===== src/rtl/clb_cfg_loader.sv =====
// Serial configuration loader: hunts for a sync word, shifts one frame per CLB
// into shadow storage, verifies an XOR checksum and commits the image atomically.
module clb_cfg_loader #(
    parameter int unsigned NUM_CLB   = 4,
    parameter logic [15:0] SYNC_WORD = 16'hA5C3
) (
    input  logic                  clk,
    input  logic                  rst_n,
    input  logic                  cfg_din,
    input  logic                  cfg_valid,
    output logic                  cfg_ready,
    input  logic                  cfg_abort,
    output logic [16*NUM_CLB-1:0] cfg_lut_mem,
    output logic [NUM_CLB-1:0]    cfg_sel_ff,
    output logic                  cfg_busy,
    output logic                  cfg_done,
    output logic                  cfg_error
);

    localparam int unsigned LUT_W     = 16;
    localparam int unsigned FRAME_W   = LUT_W + 1;
    localparam int unsigned LOAD_BITS = FRAME_W * NUM_CLB;
    localparam int unsigned CNT_W     = $clog2(LOAD_BITS + 1);
    localparam int unsigned FBIT_W    = $clog2(FRAME_W);
    localparam int unsigned MEM_W     = LUT_W * NUM_CLB;

    typedef enum logic [1:0] {
        ST_SYNC   = 2'd0,
        ST_LOAD   = 2'd1,
        ST_CHECK  = 2'd2,
        ST_COMMIT = 2'd3
    } state_e;

    state_e               state_q,   state_d;
    logic [LUT_W-1:0]     hunt_q,    hunt_d;
    logic [CNT_W-1:0]     cnt_q,     cnt_d;
    logic [FBIT_W-1:0]    fbit_q,    fbit_d;
    logic [LUT_W-1:0]     xor_q,     xor_d;
    logic [LUT_W-1:0]     csum_q,    csum_d;
    logic [LOAD_BITS-1:0] shadow_q,  shadow_d;
    logic [MEM_W-1:0]     lut_mem_q, lut_mem_d;
    logic [NUM_CLB-1:0]   sel_ff_q,  sel_ff_d;
    logic                 busy_q,    busy_d;
    logic                 ready_q,   ready_d;
    logic                 done_q,    done_d;
    logic                 error_q,   error_d;

    logic [LUT_W-1:0]     hunt_shift;
    logic [LUT_W-1:0]     csum_shift;
    logic [MEM_W-1:0]     shadow_lut;
    logic [NUM_CLB-1:0]   shadow_sel;

    // Frame 0 arrives first, so it ends up at the top of the shadow shift register
    always_comb begin
        shadow_lut = '0;
        shadow_sel = '0;
        for (int unsigned k = 0; k < NUM_CLB; k++) begin
            shadow_lut[LUT_W*k +: LUT_W] = shadow_q[LOAD_BITS-1-FRAME_W*k -: LUT_W];
            shadow_sel[k]                = shadow_q[LOAD_BITS-FRAME_W-FRAME_W*k];
        end
    end

    // Next-state and datapath updates; abort wins over bit acceptance and commit
    always_comb begin
        state_d    = state_q;
        hunt_d     = hunt_q;
        cnt_d      = cnt_q;
        fbit_d     = fbit_q;
        xor_d      = xor_q;
        csum_d     = csum_q;
        shadow_d   = shadow_q;
        lut_mem_d  = lut_mem_q;
        sel_ff_d   = sel_ff_q;
        done_d     = done_q;
        error_d    = error_q;
        hunt_shift = {hunt_q[LUT_W-2:0], cfg_din};
        csum_shift = {csum_q[LUT_W-2:0], cfg_din};

        unique case (state_q)
            ST_SYNC: begin
                if (cfg_abort) begin
                    hunt_d = '0;
                end else if (cfg_valid) begin
                    hunt_d = hunt_shift;
                    if (hunt_shift == SYNC_WORD) begin
                        state_d = ST_LOAD;
                        hunt_d  = '0;
                        cnt_d   = '0;
                        fbit_d  = '0;
                        xor_d   = '0;
                        done_d  = 1'b0;
                        error_d = 1'b0;
                    end
                end
            end
            ST_LOAD: begin
                if (cfg_abort) begin
                    state_d = ST_SYNC;
                    hunt_d  = '0;
                end else if (cfg_valid) begin
                    shadow_d = {shadow_q[LOAD_BITS-2:0], cfg_din};
                    if (fbit_q == FBIT_W'(LUT_W - 1)) begin
                        xor_d = xor_q ^ {shadow_q[LUT_W-2:0], cfg_din};
                    end
                    fbit_d = (fbit_q == FBIT_W'(FRAME_W - 1)) ? '0 : fbit_q + FBIT_W'(1);
                    cnt_d  = cnt_q + CNT_W'(1);
                    if (cnt_q == CNT_W'(LOAD_BITS - 1)) begin
                        state_d = ST_CHECK;
                        cnt_d   = '0;
                    end
                end
            end
            ST_CHECK: begin
                if (cfg_abort) begin
                    state_d = ST_SYNC;
                    hunt_d  = '0;
                end else if (cfg_valid) begin
                    csum_d = csum_shift;
                    cnt_d  = cnt_q + CNT_W'(1);
                    if (cnt_q == CNT_W'(LUT_W - 1)) begin
                        cnt_d = '0;
                        if (csum_shift == xor_q) begin
                            state_d = ST_COMMIT;
                        end else begin
                            state_d = ST_SYNC;
                            hunt_d  = '0;
                            error_d = 1'b1;
                        end
                    end
                end
            end
            ST_COMMIT: begin
                state_d = ST_SYNC;
                hunt_d  = '0;
                if (!cfg_abort) begin
                    lut_mem_d = shadow_lut;
                    sel_ff_d  = shadow_sel;
                    done_d    = 1'b1;
                end
            end
            default: begin
                state_d = ST_SYNC;
                hunt_d  = '0;
            end
        endcase

        busy_d  = (state_d != ST_SYNC);
        ready_d = (state_d != ST_COMMIT);
    end

    // State and datapath registers
    always_ff @(posedge clk or negedge rst_n) begin
        if (!rst_n) begin
            state_q   <= ST_SYNC;
            hunt_q    <= '0;
            cnt_q     <= '0;
            fbit_q    <= '0;
            xor_q     <= '0;
            csum_q    <= '0;
            shadow_q  <= '0;
            lut_mem_q <= '0;
            sel_ff_q  <= '0;
            busy_q    <= 1'b0;
            ready_q   <= 1'b1;
            done_q    <= 1'b0;
            error_q   <= 1'b0;
        end else begin
            state_q   <= state_d;
            hunt_q    <= hunt_d;
            cnt_q     <= cnt_d;
            fbit_q    <= fbit_d;
            xor_q     <= xor_d;
            csum_q    <= csum_d;
            shadow_q  <= shadow_d;
            lut_mem_q <= lut_mem_d;
            sel_ff_q  <= sel_ff_d;
            busy_q    <= busy_d;
            ready_q   <= ready_d;
            done_q    <= done_d;
            error_q   <= error_d;
        end
    end

    assign cfg_ready   = ready_q;
    assign cfg_busy    = busy_q;
    assign cfg_done    = done_q;
    assign cfg_error   = error_q;
    assign cfg_lut_mem = lut_mem_q;
    assign cfg_sel_ff  = sel_ff_q;

endmodule


===== config.mk =====
export PLATFORM = asap7
export DESIGN_NAME = clb_cfg_loader
export DESIGN_NICKNAME = d
export VERILOG_FILES = /design/src/rtl/clb_cfg_loader.sv
export SDC_FILE = /design/constraint.sdc
export NUM_CORES = 1
export LEC_CHECK = 0
export BUFFER_PORTS_ARGS = -buffer_cell BUFx2_ASAP7_75t_R
export CORE_UTILIZATION = 56
export CORNER = TC
export CTS_BUF_LIST = BUFx4_ASAP7_75t_R BUFx8_ASAP7_75t_R
export CTS_CLUSTER_DIAMETER = 20
export CTS_CLUSTER_SIZE = 12
export DETAILED_ROUTE_END_ITERATION = 12
export PLACE_DENSITY = 0.8
export SKIP_LAST_GASP = 1
export SYNTH_ARGS = -nofsm -noshare
export SYNTH_HDL_FRONTEND = slang
export SYNTH_SLANG_ARGS = --single-unit

===== constraint.sdc =====
# times in ps, capacitances in fF
create_clock -name clk -period 280 [get_ports clk]
set_clock_uncertainty 5 [all_clocks]
set_input_delay 42 -clock clk [delete_from_list [all_inputs] [get_ports clk]]
set_output_delay 42 -clock clk [all_outputs]
set_load 2 [all_outputs]

### Yosys cells after proc, flatten, opt, wreduce, memory -nomap -nowiden

Cells that the tools add are included.

* logic and storage cells: 112
* input bits: 5
* output and inout bits: 72
* bits in registers: 200

* muxes and demuxes: 54
* bitwise operators: 2
* add/sub/neg operators: 2
* equality and inequality tests: 26
* reductions and logical operators: 15

Operators by type and width (count)
* two-way mux 15 bit: 8
* two-way mux 16 bit: 6
* two-way mux 7 bit: 9
* case mux 15 bit (4 select lines): 1
* case mux 16 bit (2 select lines): 1
* two-way mux 5 bit: 6
* inequality test 2 bit (second input constant): 13
* case mux 7 bit (3 select lines): 1
* two-way mux 2 bit: 10
* equality test 16 bit: 1
* equality test 16 bit (second input constant): 1
* AND reduction 8 bit: 2
* XOR 16 bit: 1
* inequality test 3 bit (second input constant): 4
* case mux 5 bit (2 select lines): 1
* AND reduction 5 bit: 2
* two-way mux 1 bit: 8
* case mux 2 bit (4 select lines): 1
* nonzero test 2 bit: 4
* adder 7 x 1 -> 7 bit (second input constant): 1
* equality test 7 x 4 -> 1 bit (second input constant): 1
* equality test 7 bit (second input constant): 1
* AND reduction 7 bit: 1
* AND reduction 3 bit: 2
* other kinds (11): 13

### Depth between registers and ports, before layout

Gate-level depths: netlist (run 1).

* word-level depth: 7
* gate-level depth with buffers: 8
* depth with buffers taken out: 6

### Worst setup path before layout (run 1)

Ideal clock, no wire load.

* path type: register to register
* from: register csum_q[7]
* to: register hunt_q[1]
* data required time: 256.0 ps
* period minus slack after synthesis: 290.8 ps
* data arrival time: 266.8 ps
* path buffers: 1
* setup time: 19.0 ps
* stages on the path, launching flop included: 8
* path slack: -10.8 ps
* cells stage by stage: DFFASRHQNx1 XNOR2x2 AND4x1 AND5x1 AO21x1 OA211x2 BUFx6f AO21x1

* cells in the longest elaborated chain, start to end: 3

Ends and longest elaborated chain
* start: declaration: RTL line 39 `logic [LUT_W-1:0] csum_q, csum_d;`
* start signal: assignment: RTL line 173 `csum_q <= csum_d;`
* equality test 16 bit: RTL line 122 `if (csum_shift == xor_q) begin`
* inequality test 3 bit (no source line)
* AND reduction 5 bit (no source line)
* end signal: assignment: RTL line 169 `hunt_q <= hunt_d;`
* end: declaration: RTL line 35 `logic [LUT_W-1:0] hunt_q, hunt_d;`

No other way between the ends.
A chain may end at the register's enable or synchronous reset.

### Worst setup path in the final report (run 1)

* from: register hunt_q[7]
* to: register xor_q[6]

* cells in the longest elaborated chain, start to end: 3

Ends and longest elaborated chain
* equality test 16 bit: RTL line 85 `if (hunt_shift == SYNC_WORD) begin`
* inequality test 2 bit (no source line)
* AND reduction 7 bit (no source line)
* end signal: assignment: RTL line 172 `xor_q <= xor_d;`
* end: declaration: RTL line 38 `logic [LUT_W-1:0] xor_q, xor_d;`

No other way between the ends.

==> results of run 1 <==
[cell families (layout without fill, tap and decap cells)]
family / count (synthesis) / after routing / synth area share
AND/OR/NAND/NOR: 259 / 259 / 0.174
AO/OA/AOI/OAI: 232 / 233 / 0.184
flip-flops: 200 / 200 / 0.559
buffers and inverters: 158 / 337 / 0.0632
XOR/XNOR: 16 / 16 / 0.0190
adder cells (fa/ha/maj): 1 / 1 / 0.000967
other: 1 / 200 / 0.000322
[power groups by stage]
stage	Clock, mW	Sequential [mW]	Combinational, mW
2_1_floorplan	0	0.594	0.0299
3_3_place_gp	0	0.594	0.0532
3_5_place_dp	0	0.594	0.0537
4_1_cts	0.575	0.576	0.0557
5_1_grt	0.599	0.575	0.0612
6_report	0.570	0.575	0.0570
[worst max-delay path, stage by stage, from the launching register on]
cell and delay [ps]:
DFFASRHQNx1_ASAP7_75t_R 65, INVx1_ASAP7_75t_R 20, AND5x2_ASAP7_75t_R 45, AND4x1_ASAP7_75t_R 34
AO21x2_ASAP7_75t_R 29, BUFx6f_ASAP7_75t_R 26, AND3x1_ASAP7_75t_R 27, OA21x2_ASAP7_75t_R 21
[flip-flops by register name (all words and copies together), names as in the netlist, 2 cells and up]
register     cells
cfg_lut_mem     64
cfg_sel_ff       4
cnt_q            7
csum_q          15
fbit_q           5
hunt_q          15
shadow_q        68
state_q          2
xor_q           16
[worst min path at each step]
| stage | to | slack [ps] |
|---|---|---|
| floorplan | cfg_ready$_DFF_PN1_ | 10 |
| global placement | cfg_lut_mem[20]$_DFFE_PN0P_ | 54 |
| detailed placement | shadow_q[43]$_DFFE_PN0P_ | 53 |
| CTS | cfg_ready$_DFF_PN1_ | 3 |
| global route | cfg_ready$_DFF_PN1_ | 0.9 |
| finish | cfg_ready$_DFF_PN1_ | 4 |
[layer usage]
layer	wire length (um)	track usage	vias up
M2	844	0.231	4976
M5	46	0.0198	0
M1	-	-	3348
M7	0	0	-
M4	238	0.0245	62
M3	1240	0.199	495
M6	0	0	0
[per-stage QoR]
| stage | cell area, um^2 | util | std cells |
|---|---|---|---|
| after floorplan | 144 | - | 1066 |
| after global placement | 160 | 0.670 | 1307 |
| after detailed placement | 160 | 0.670 | 1307 |
| after CTS | 167 | 0.701 | 1352 |
| after global routing | 168 | 0.704 | 1360 |
| final | 168 | 0.704 | 1360 |
[cell type report]
cell class,count,share of cell area
Clock inverter,15,0.0167
Tie cell,200,0.0521
Inverter,110,0.0287
Sequential cell,200,0.452
Clock buffer,17,0.0173
Tap cell,114,0.0198
Timing Repair Buffer,195,0.105
Multi-Input combinational cell,509,0.308
[cells in the final DEF (no fill, tap or decap), types with 2 or more instances in the layout]
master                    Yosys  final
DFFASRHQNx1_ASAP7_75t_R     200    200
TIEHIx1_ASAP7_75t_R           1    200
INVx1_ASAP7_75t_R           109    109
OA21x2_ASAP7_75t_R          104    104
NAND2x1_ASAP7_75t_R          97     97
BUFx3_ASAP7_75t_R             4     90
AOI21x1_ASAP7_75t_R          85     85
BUFx2_ASAP7_75t_R            41     80
AND2x2_ASAP7_75t_R           62     62
AND3x1_ASAP7_75t_R           35     34
AND4x1_ASAP7_75t_R           27     27
AO21x1_ASAP7_75t_R           23     23
BUFx6f_ASAP7_75t_R            2     22
NOR2x1_ASAP7_75t_R           20     20
BUFx8_ASAP7_75t_R             0     16
XNOR2x2_ASAP7_75t_R          15     15
OAI21x1_ASAP7_75t_R           7      7
OA211x2_ASAP7_75t_R           4      5
OR3x1_ASAP7_75t_R             5      5
INVx2_ASAP7_75t_R             1      4
INVx5_ASAP7_75t_R             0      4
AND5x2_ASAP7_75t_R            1      3
OR2x2_ASAP7_75t_R             3      3
AO21x2_ASAP7_75t_R            3      3
OR4x1_ASAP7_75t_R             3      3
CKINVDCx5p33_ASAP7_75t_R      0      3
AND5x1_ASAP7_75t_R            4      2
OA22x2_ASAP7_75t_R            2      2
AO32x1_ASAP7_75t_R            2      2
OAI22x1_ASAP7_75t_R           2      2
INVx6_ASAP7_75t_R             0      2
[what timing repair did]
action / 4_1_cts / 5_1_grt
setup buffers: 7 / 8
gates cloned: 1 / 0
setup endpoints to repair: 35 / 38
hold endpoints to repair: 46 / 0
hold buffers: 5 / 0
pin swaps: 9 / 2
gates resized for setup: 6 / 1
==> results.rst, run 1 <==
.. list-table::
   :header-rows: 1

   * - Metric
     - Value
   * - Transition time at the pin with the least slew margin
     - 218 ps
   * - Place WS
     - -11.9 ps
   * - Worst setup path category
     - flop to flop
   * - Critical path peak fanout
     - 16
   * - Worst-Skew Late Latency
     - 83 ps
   * - TritonCTS clock tree
     - done
   * - Area of the mapped netlist
     - 136 um^2
   * - Share of the cycle needed by the critical path after routing
     - 1.05
   * - Clock tree root buffer cell
     - BUFx4_ASAP7_75t_R
   * - Relative contribution of the clock network to total power
     - 0.474
   * - RSZ-0062 raised after global routing
     - true
   * - First-pass detailed-route iteration total
     - 4
   * - Fill cells
     - 1189
   * - Multi-input gate area in the final layout
     - 51.8 um^2
   * - Clk buf depth
     - 2
   * - Peak VDD IR
     - 0.00338 V
   * - Category of the worst setup path capture point
     - flop
   * - Iteration-0 DRC count of the detailed router
     - 173
   * - Diodes inserted
     - 0
   * - Share of Yosys cell area claimed by the top area cell type
     - 0.559
   * - Quantity of I/O buffers inserted on ports
     - 76
   * - Count of pins on the block boundary
     - 77
   * - Share of layout cells above drive strength 1
     - 0.343
   * - Number of global-route vias before repair
     - 8129
   * - Lkg Pwr
     - 153 nW
   * - Sw frac
     - 0.319
   * - Endpoint of the most critical setup path
     - xor_q[6]$_DFFE_PN0P_
   * - Register area share after synthesis
     - 0.559
   * - Worst setup path startpoint
     - hunt_q[7]$_DFFE_PN0P_
   * - Number of synthesis warnings
     - 1
   * - Maximum Capacitance Violations
     - 0
   * - Net Switching
     - 0.383 mW
   * - Total power density per cell area
     - 7170 nW/um^2
   * - Capture instance of the worst register-to-register path
     - xor_q[6]$_DFFE_PN0P_
   * - Post-synthesis sequential element count
     - 200
   * - Dominant synthesized flop cell
     - DFFASRHQNx1_ASAP7_75t_R
   * - Overall die area
     - 308 um^2
   * - R2R Path Start
     - hunt_q[7]$_DFFE_PN0P_
   * - CTS clk-pin slew, worst paths
     - 22 ps
   * - Growth of design area from synthesis to finish
     - 23.8%
   * - Setup violations, final
     - 35
   * - Arrival time of data at the critical path endpoint
     - 352 ps
   * - Timing-limited maximum frequency
     - 3.39 GHz
   * - Relative slew slack
     - 0.320
   * - Minimum setup slack among reg-to-reg paths
     - -15 ps
   * - Number of design rule violations left after detail routing
     - 0
   * - Final net count
     - 1238
   * - Worst reg-to-reg path cell count
     - 7
   * - PnR worst setup slack
     - -15.3 ps
   * - Number of buffers created by CTS
     - 17
   * - Area of all sequential standard cells
     - 75.8 um^2
   * - Initial cell density of the core
     - 0.569
   * - Count of endpoints failing hold in the final timing report
     - 0
   * - Core area
     - 239 um^2
   * - Remaining antenna violation count
     - 0
   * - Worst Setup Start Kind
     - flop
   * - Average footprint of a synthesized cell
     - 0.156 um^2
   * - Power Internal
     - 0.820 mW
   * - Pwr Total
     - 1.20 mW
   * - Async set or reset register ratio after synthesis
     - 1.00
   * - Setup TNS
     - -288 ps
   * - Largest net degree at the start of global routing
     - 84
   * - Post-synthesis cell type count
     - 32
   * - Wire length reported by the detailed router
     - 2370 um
   * - Final HPWL DP
     - 1660 um
   * - Weighted congestion at the end of routability-driven global placement
     - 0.550
   * - Count leader, synth
     - DFFASRHQNx1_ASAP7_75t_R
   * - Avg WL per Cell
     - 1.74 um
   * - Number of vias per cell
     - 6.53
   * - Vias
     - 8881
   * - Sequential group share of total power
     - 0.478
   * - Die H
     - 17.6 um
   * - Ranking of synthesized cells by instance count
     - 200 x DFFASRHQNx1_ASAP7_75t_R, 109 x INVx1_ASAP7_75t_R, 104 x OA21x2_ASAP7_75t_R
   * - Total number of clock tree sinks
     - 200
   * - Fin. max-slew vios
     - 0
   * - Path category of the worst min-delay check
     - input pin to async pin
   * - H-tree levels
     - 4
   * - Global-route wire length before repair
     - 3880 um
   * - Worst hold margin
     - 3.71 ps
   * - Global route total overflow
     - 0
   * - Violations in the final reports
     - setup timing
   * - Horizontal die dimension
     - 17.6 um
   * - Post-synth top area cell
     - DFFASRHQNx1_ASAP7_75t_R
   * - Final Critical Period
     - 295 ps
   * - Cell count after synthesis
     - 867
   * - Row count
     - 57
   * - Total track usage
     - 0.0965
   * - Run status
     - finished, violations left
   * - Top post-synthesis cells by area
     - DFFASRHQNx1_ASAP7_75t_R 56%, OA21x2_ASAP7_75t_R 7.8%, AOI21x1_ASAP7_75t_R 7.3%
   * - Logic pwr share
     - 0.047
   * - Required @ worst endpoint
     - 337 ps
Power figures use the tool's default switching activity.
==> run 2, diff against run 1 <==
--- a/config.mk
+++ b/config.mk
@@ -13,6 +13,7 @@
 export CTS_CLUSTER_SIZE = 12
 export DETAILED_ROUTE_END_ITERATION = 12
 export PLACE_DENSITY = 0.8
+export SETUP_SLACK_MARGIN = 50.0
 export SKIP_LAST_GASP = 1
 export SYNTH_ARGS = -nofsm -noshare
 export SYNTH_HDL_FRONTEND = slang
==> run 2 against run 1 <==
- critical path depth stayed put
- via count grew 11%
- power grew 0.84%
- combinational power is 1% higher
- the run still ends with setup timing unresolved
- worst setup slack gained 1.4 ps
- count of clock-buffer cells in the layout up 1
- flip-flop and latch count did not move
- routed wire length rose by 26%
- hold slack better by 3.9 ps
- sequential share of layout area fell by 4.7 points
==> results.rst, run 2 (same netlist as run 1, synthesis figures left out) <==
.. list-table::
   :header-rows: 1

   * - Metric
     - Value
   * - Critical path peak fanout
     - 11 (-5)
   * - Share of the cycle needed by the critical path after routing
     - 1.05 (-0.00518)
   * - Run status
     - finished, violations left
   * - Count of endpoints failing hold in the final timing report
     - 0 (unchanged)
   * - Violations in the final reports
     - setup timing
   * - RSZ-0062 raised after global routing
     - true
   * - Count of pins on the block boundary
     - 77 (unchanged)
   * - Total track usage
     - 0.109 (+0.0126)
   * - WP buf/inv
     - 2 (unchanged)
   * - TritonCTS clock tree
     - done
   * - Required @ worst endpoint
     - 338 ps (about the same)
   * - Worst Setup Start Kind
     - flop
   * - Initial cell density of the core
     - 0.569 (unchanged)
   * - M3 WL
     - 1630 um (+31%)
   * - Arrival time of data at the critical path endpoint
     - 352 ps (about the same)
   * - Routed wire length on M4
     - 353 um (+48%)
   * - Number of buffers created by CTS
     - 17 (unchanged)
   * - Clk buf depth
     - 2 (unchanged)
   * - Total power density per cell area
     - 6470 nW/um^2 (-9.7%)
   * - Register with the most flip-flops
     - shadow_q
   * - Peak VDD IR
     - 0.00452 V (+34%)
   * - Global-route wire length before repair
     - 4330 um (+12%)
   * - Worst-Skew Late Latency
     - 83 ps (about the same)
   * - Path category of the worst min-delay check
     - input pin to async pin
   * - Core area
     - 239 um^2 (unchanged)
   * - Worst setup path category
     - flop to flop
   * - Number of global-route vias before repair
     - 8582 (+5.6%)
   * - Iteration-0 DRC count of the detailed router
     - 161 (-6.9%)
   * - PnR worst setup slack
     - -13.8 ps (+1.45 ps)
   * - Non-Filler Cell Area, Final
     - 187 um^2 (+12%)
   * - Final HPWL DP
     - 1620 um (-2.5%)
   * - Remaining antenna violation count
     - 0 (unchanged)
   * - Place WS
     - -16.1 ps (-4.14 ps)
   * - Most frequent standard cell in the layout excluding fill and tap cells
     - BUFx3_ASAP7_75t_R
   * - Row count
     - 57 (unchanged)
   * - Max stage delay cell, worst path
     - DFFASRHQNx1_ASAP7_75t_R
   * - Transition time at the pin with the least slew margin
     - 193 ps (-25.1 ps)
   * - Diodes inserted
     - 0 (unchanged)
   * - Quantity of I/O buffers inserted on ports
     - 76 (unchanged)
   * - Setup violations, final
     - 35 (unchanged)
   * - Category of the worst setup path capture point
     - flop
   * - Clock tree root buffer cell
     - BUFx4_ASAP7_75t_R
   * - Avg WL per Cell
     - 2.04 um (+17%)
   * - Relative slew slack
     - 0.398 (+0.0786)
   * - Wire length reported by the detailed router
     - 2980 um (+26%)
   * - Flip-flop count of the largest register after layout
     - 68 (unchanged)
   * - Growth of design area from synthesis to finish
     - 38.2%
   * - Final Critical Period
     - 294 ps (-1.45 ps)
   * - First-pass detailed-route iteration total
     - 4 (unchanged)
   * - Delay of the slowest cell on the worst path
     - 64 ps (about the same)
   * - Global route total overflow
     - 0 (unchanged)
   * - Lkg Pwr
     - 208 nW (+36%)
   * - Timing-limited maximum frequency
     - 3.40 GHz (+0.49%)
   * - Fin. max-slew vios
     - 0 (unchanged)
   * - Most frequent cells in the layout
     - 209 x BUFx3_ASAP7_75t_R, 200 x DFFASRHQNx1_ASAP7_75t_R, 200 x TIEHIx1_ASAP7_75t_R
   * - Die H
     - 17.6 um (unchanged)
   * - Dpl cell area
     - 159 um^2 (-0.63%)
   * - H-tree levels
     - 4 (unchanged)
   * - Largest net degree at the start of global routing
     - 40 (-52%)
   * - Number of design rule violations left after detail routing
     - 0 (unchanged)
   * - Family with the most delay on the worst path
     - simple AND/OR/NAND/NOR gates
   * - List of cells traversed by the critical path
     - INVx1, AND5x2, AND4x1, AO21x2, BUFx6f, AND3x1, OA21x2
   * - Maximum Capacitance Violations
     - 0 (unchanged)
   * - CTS clk-pin slew, worst paths
     - 23 ps (about the same)
   * - Overall die area
     - 308 um^2 (unchanged)
   * - Share of layout cells above drive strength 1
     - 0.427 (+0.0831)
   * - Weighted congestion at the end of routability-driven global placement
     - 0.537 (-2.4%)
   * - Total number of clock tree sinks
     - 200 (unchanged)
   * - Horizontal die dimension
     - 17.6 um (unchanged)
   * - Vias
     - 9868 (+11%)
   * - Final net count
     - 1340 (+8.2%)
   * - Number of vias per cell
     - 6.75 (+3.4%)
   * - Routed length on M2
     - 941 um (+11%)
[run 2: cell count changes in the layout (fill, tap and decap cells not counted), sizes merged]
cell	previous run	this run
AND3	35	36
BUF	212	314
CKINVDC	6	3
INV	119	121
[run 2: path summary, 6_finish.rpt]
kind	startpoint	to	slack [ps]	depth (start not counted)
min in group clk	cfg_din	hunt_q[0]$_DFFE_PN0P_	11	4
max in group asynchronous	rst_n	state_q[0]$_DFF_PN0_	153	5
setup reg to reg	hunt_q[7]$_DFFE_PN0P_	xor_q[10]$_DFFE_PN0P_	-14	7
hold reg to reg	cnt_q[6]$_DFFE_PN0P_	cnt_q[6]$_DFFE_PN0P_	55	1
setup / recovery	hunt_q[7]$_DFFE_PN0P_	xor_q[10]$_DFFE_PN0P_	-14	7
hold / removal	rst_n	cfg_ready$_DFF_PN1_	8	4
[run 2: area by class of cell]
cell class	instances	area, um^2
multi-input combinational	510	54.3
clock inverter	14	2.23
tap	114	3.32
fill	912	51.0
inverter	110	5.03
clock buffer	18	3.00
timing repair buffer	296	35.0
tie	200	8.75
sequential	200	75.8
[run 2: worst min-delay path, delay by kind of cell]
| kind | cells | cell delay [ps] |
|---|---|---|
| buffers and inverters | 4 | 71 |
[run 2: power breakdown]
group	switching, mW	total, mW	internal [mW]
Combinational	0.0476	0.0576	0.00987
Clock	0.339	0.580	0.241
Sequential	0.000330	0.575	0.575
Total	0.387	1.21	0.826
[run 2: timing repair]
item | 4_1_cts | 5_1_grt
endpoints found under the hold margin | 41 | 0
cloned | 27 | 10
resized for setup | 110 | 121
hold buffers | 5 | 0
setup endpoints to repair | 209 | 271
setup buffers | 28 | 65
pin swaps | 27 | 8
[run 2: per-stage QoR]
stage | util | instances | setup TNS [ps] | power (mW) | hold slack [ps]
global placement | 0.666 | 1295 | -185 | 0.647 | 51.2
CTS | 0.737 | 1387 | -219 | 1.21 | 4.54
finish | 0.786 | 1462 | -280 | 1.21 | 7.56
global route | 0.786 | 1462 | -457 | 1.24 | 3.85
floorplan | - | 1066 | -224 | 0.624 | 10.3
detailed placement | 0.666 | 1295 | -294 | 0.647 | 50.1
[run 2: per-layer routing]
| metal | share of wire | up-vias | GRT usage |
|---|---|---|---|
| M7 | 0 | - | 0 |
| M6 | 0 | 0 | 0 |
| M5 | 0.020 | 0 | 0.0195 |
| M4 | 0.12 | 73 | 0.0222 |
| M3 | 0.55 | 749 | 0.232 |
| M2 | 0.32 | 5492 | 0.261 |
| M1 | - | 3554 | - |
==> run 3, diff against run 2 <==
--- a/config.mk
+++ b/config.mk
@@ -5,13 +5,13 @@
 export SDC_FILE = /design/constraint.sdc
 export NUM_CORES = 1
 export LEC_CHECK = 0
-export BUFFER_PORTS_ARGS = -buffer_cell BUFx2_ASAP7_75t_R
-export CORE_UTILIZATION = 56
+export CORE_UTILIZATION = 59
 export CORNER = TC
 export CTS_BUF_LIST = BUFx4_ASAP7_75t_R BUFx8_ASAP7_75t_R
 export CTS_CLUSTER_DIAMETER = 20
 export CTS_CLUSTER_SIZE = 12
 export DETAILED_ROUTE_END_ITERATION = 12
+export DONT_BUFFER_PORTS = 1
 export PLACE_DENSITY = 0.8
 export SETUP_SLACK_MARGIN = 50.0
 export SKIP_LAST_GASP = 1
==> run 3 against run 2 <==
- the run ends with hold timing, setup timing unresolved
- flip-flop and latch count unchanged
- first-iteration DRC count grew 83%
- via count shrank 9.4%
- largest cell class unchanged
- highest routed layer unchanged
==> results.rst, run 3 (same netlist as run 1, synthesis figures left out) <==
.. list-table::
   :header-rows: 1

   * - Metric
     - Value
   * - Run status
     - finished, violations left
   * - Violations in the final reports
     - hold timing, setup timing
   * - Count of hold-fix buffers inserted at cts
     - 21 (+16)
   * - Iteration-0 DRC count of the detailed router
     - 294 (+83%)
   * - Weighted congestion at the end of routability-driven global placement
     - 0.549 (+2.2%)
   * - Global-route wire length before repair
     - 4080 um (-5.8%)
   * - Diodes inserted
     - 0 (unchanged)
   * - TritonCTS clock tree
     - done
   * - Count of pins on the block boundary
     - 77 (unchanged)
   * - Final Util
     - 0.752 (-0.0344)
   * - Wire length reported by the detailed router
     - 2480 um (-17%)
   * - Number of global-route vias before repair
     - 8191 (-4.6%)
   * - Maximum Capacitance Violations
     - 0 (unchanged)
   * - Global route total overflow
     - 0 (unchanged)
   * - Setup violations, final
     - 33 (-5.7%)
   * - Worst reg-to-reg path cell count
     - 7 (unchanged)
   * - Remaining antenna violation count
     - 0 (unchanged)
   * - Critical path peak fanout
     - 14 (+3)
   * - Clk buf depth
     - 2 (unchanged)
   * - Worst-Skew Late Latency
     - 82 ps (about the same)
   * - Largest net degree at the start of global routing
     - 201 (+400%)
   * - Path category of the worst min-delay check
     - input pin to async pin
   * - Overall die area
     - 295 um^2 (-4.5%)
   * - Transition time at the pin with the least slew margin
     - 250 ps (+57.5 ps)
   * - Fill cells
     - 1011 (+11%)
   * - List of cells traversed by the critical path
     - AND2x2, AND5x2, AND4x1, AO21x2, BUFx6f, AND3x1, OA21x2
   * - H-tree levels
     - 4 (unchanged)
   * - Die H
     - 17.2 um (-2.3%)
   * - Max stage delay cell, worst path
     - DFFASRHQNx1_ASAP7_75t_R
   * - Worst hold margin
     - -69.7 ps (-77.3 ps)
   * - Core area
     - 225 um^2 (-5.9%)
   * - Lkg Pwr
     - 161 nW (-22%)
   * - Growth of design area from synthesis to finish
     - 24.4%
   * - Avg WL per Cell
     - 1.88 um (-7.8%)
   * - Fin. max-slew vios
     - 0 (unchanged)
   * - PnR worst setup slack
     - -12.9 ps (+0.965 ps)
   * - Total power density per cell area
     - 7090 nW/um^2 (+9.7%)
   * - Initial cell density of the core
     - 0.604 (+0.0354)
   * - Final net count
     - 1201 (-10%)
   * - R2R Path Start
     - hunt_q[11]$_DFFE_PN0P_
   * - Number of buffers created by CTS
     - 17 (unchanged)
   * - Share of the cycle needed by the critical path after routing
     - 1.05 (-0.00345)
   * - Required @ worst endpoint
     - 337 ps (about the same)
   * - Count of endpoints failing hold in the final timing report
     - 199 (+199)
   * - First-pass detailed-route iteration total
     - 4 (unchanged)
   * - Place WS
     - -18.1 ps (-2.05 ps)
   * - Register with the most flip-flops
     - shadow_q
   * - RSZ-0062 raised after global routing
     - true
   * - Quantity of I/O buffers inserted on ports
     - 0 (-100%)
   * - Arrival time of data at the critical path endpoint
     - 350 ps (-2 ps)
   * - Peak VDD IR
     - 0.00414 V (-8.4%)
   * - Setup TNS
     - -214 ps (+66.9 ps)
   * - Share of layout cells above drive strength 1
     - 0.332 (-0.0949)
   * - Final HPWL DP
     - 1490 um (-7.9%)
   * - Dpl cell area
     - 152 um^2 (-4.3%)
   * - Final Critical Period
     - 293 ps (-0.965 ps)
   * - Endpoint of the most critical setup path
     - xor_q[14]$_DFFE_PN0P_
   * - Delay of the slowest cell on the worst path
     - 61 ps (-3 ps)
   * - Minimum setup slack among reg-to-reg paths
     - -13 ps (about the same)
   * - Total number of clock tree sinks
     - 200 (unchanged)
   * - Non-Filler Cell Area, Final
     - 169 um^2 (-10%)
   * - Capture instance of the worst register-to-register path
     - xor_q[14]$_DFFE_PN0P_
   * - Worst setup path category
     - flop to flop
   * - Most frequent cells in the layout
     - 200 x DFFASRHQNx1_ASAP7_75t_R, 200 x TIEHIx1_ASAP7_75t_R, 106 x INVx1_ASAP7_75t_R
   * - Relative slew slack
     - 0.218 (-0.180)
   * - Number of vias per cell
     - 6.78 (+0.46%)
   * - Worst Setup Start Kind
     - flop
   * - Row count
     - 55 (-3.5%)
   * - Number of design rule violations left after detail routing
     - 0 (unchanged)
   * - Total track usage
     - 0.104 (-0.00514)
   * - Timing-limited maximum frequency
     - 3.41 GHz (+0.33%)
   * - Category of the worst setup path capture point
     - flop
   * - Clock tree root buffer cell
     - BUFx4_ASAP7_75t_R
   * - Worst setup path startpoint
     - hunt_q[11]$_DFFE_PN0P_
   * - CTS clk-pin slew, worst paths
     - 23 ps (about the same)
   * - Vias
     - 8944 (-9.4%)
   * - Horizontal die dimension
     - 17.2 um (-2.3%)
   * - Flip-flop count of the largest register after layout
     - 68 (unchanged)
==> run 3: cell types whose count changed in the layout (fill, tap and decap cells not counted), sizes merged <==
cell     previous run  this run
CKINVDC             3         6
BUF               314       177
AND3               36        35
INV               121       117
==> run 3: worst min-delay path by stage <==
stage	start	endpoint	slack [ps]	cells past startpoint
finish	rst_n	cfg_lut_mem[6]$_DFFE_PN0P_	-70	0
global route	rst_n	cfg_lut_mem[6]$_DFFE_PN0P_	-73	0
CTS	rst_n	cfg_lut_mem[6]$_DFFE_PN0P_	-71	0
detailed placement	rst_n	cfg_lut_mem[6]$_DFFE_PN0P_	20	0
global placement	rst_n	cfg_lut_mem[6]$_DFFE_PN0P_	20	0
floorplan	rst_n	cfg_ready$_DFF_PN1_	10	0
==> run 3: stage by stage <==
stage	instances	hold slack (ps)	total power [mW]
floorplan	1066	10.3	0.624
global placement	1207	19.6	0.621
detailed placement	1207	19.8	0.621
CTS	1310	-70.8	1.20
global route	1319	-72.6	1.22
finish	1319	-69.7	1.20
==> run 3: area by class of cell <==
type | instances | area, um^2 | area share
tap | 110 | 3.21 | 0.0190
multi-input combinational | 509 | 52.3 | 0.310
inverter | 110 | 4.93 | 0.0292
sequential | 200 | 75.8 | 0.449
clock inverter | 13 | 2.84 | 0.0168
tie | 200 | 8.75 | 0.0518
clock buffer | 19 | 3.11 | 0.0184
timing repair buffer | 158 | 17.8 | 0.106
==> run 3: metal layers <==
| layer | share of wire | routed length, um | global-route usage |
|---|---|---|---|
| M3 | 0.53 | 1310 | 0.220 |
| M2 | 0.34 | 854 | 0.245 |
| M7 | 0 | 0 | 0 |
| M6 | 0 | 0 | 0 |
| M4 | 0.11 | 263 | 0.0243 |
| M5 | 0.020 | 49 | 0.0193 |
==> run 3: worst max-delay path: cells and delay by family (launching register included) <==
kind	cells	cell delay, ps
simple gates	4	126
flops	1	61
compound gates	2	52
buf+inv	1	26
==> run 3: repair_timing <==
action                                  CTS  global route
endpoints found under the setup margin  199           200
gates cloned                             19             0
gates resized for setup                  63             7
hold endpoints to repair                221           200
pin swaps                                12            14
setup buffers                            31             9
==> run 3: power breakdown <==
group / total [mW] / switching [mW] / internal [mW]
sequential: 0.576 / 0.000332 / 0.575
combinational: 0.0346 / 0.0292 / 0.00527
clock: 0.587 / 0.339 / 0.248
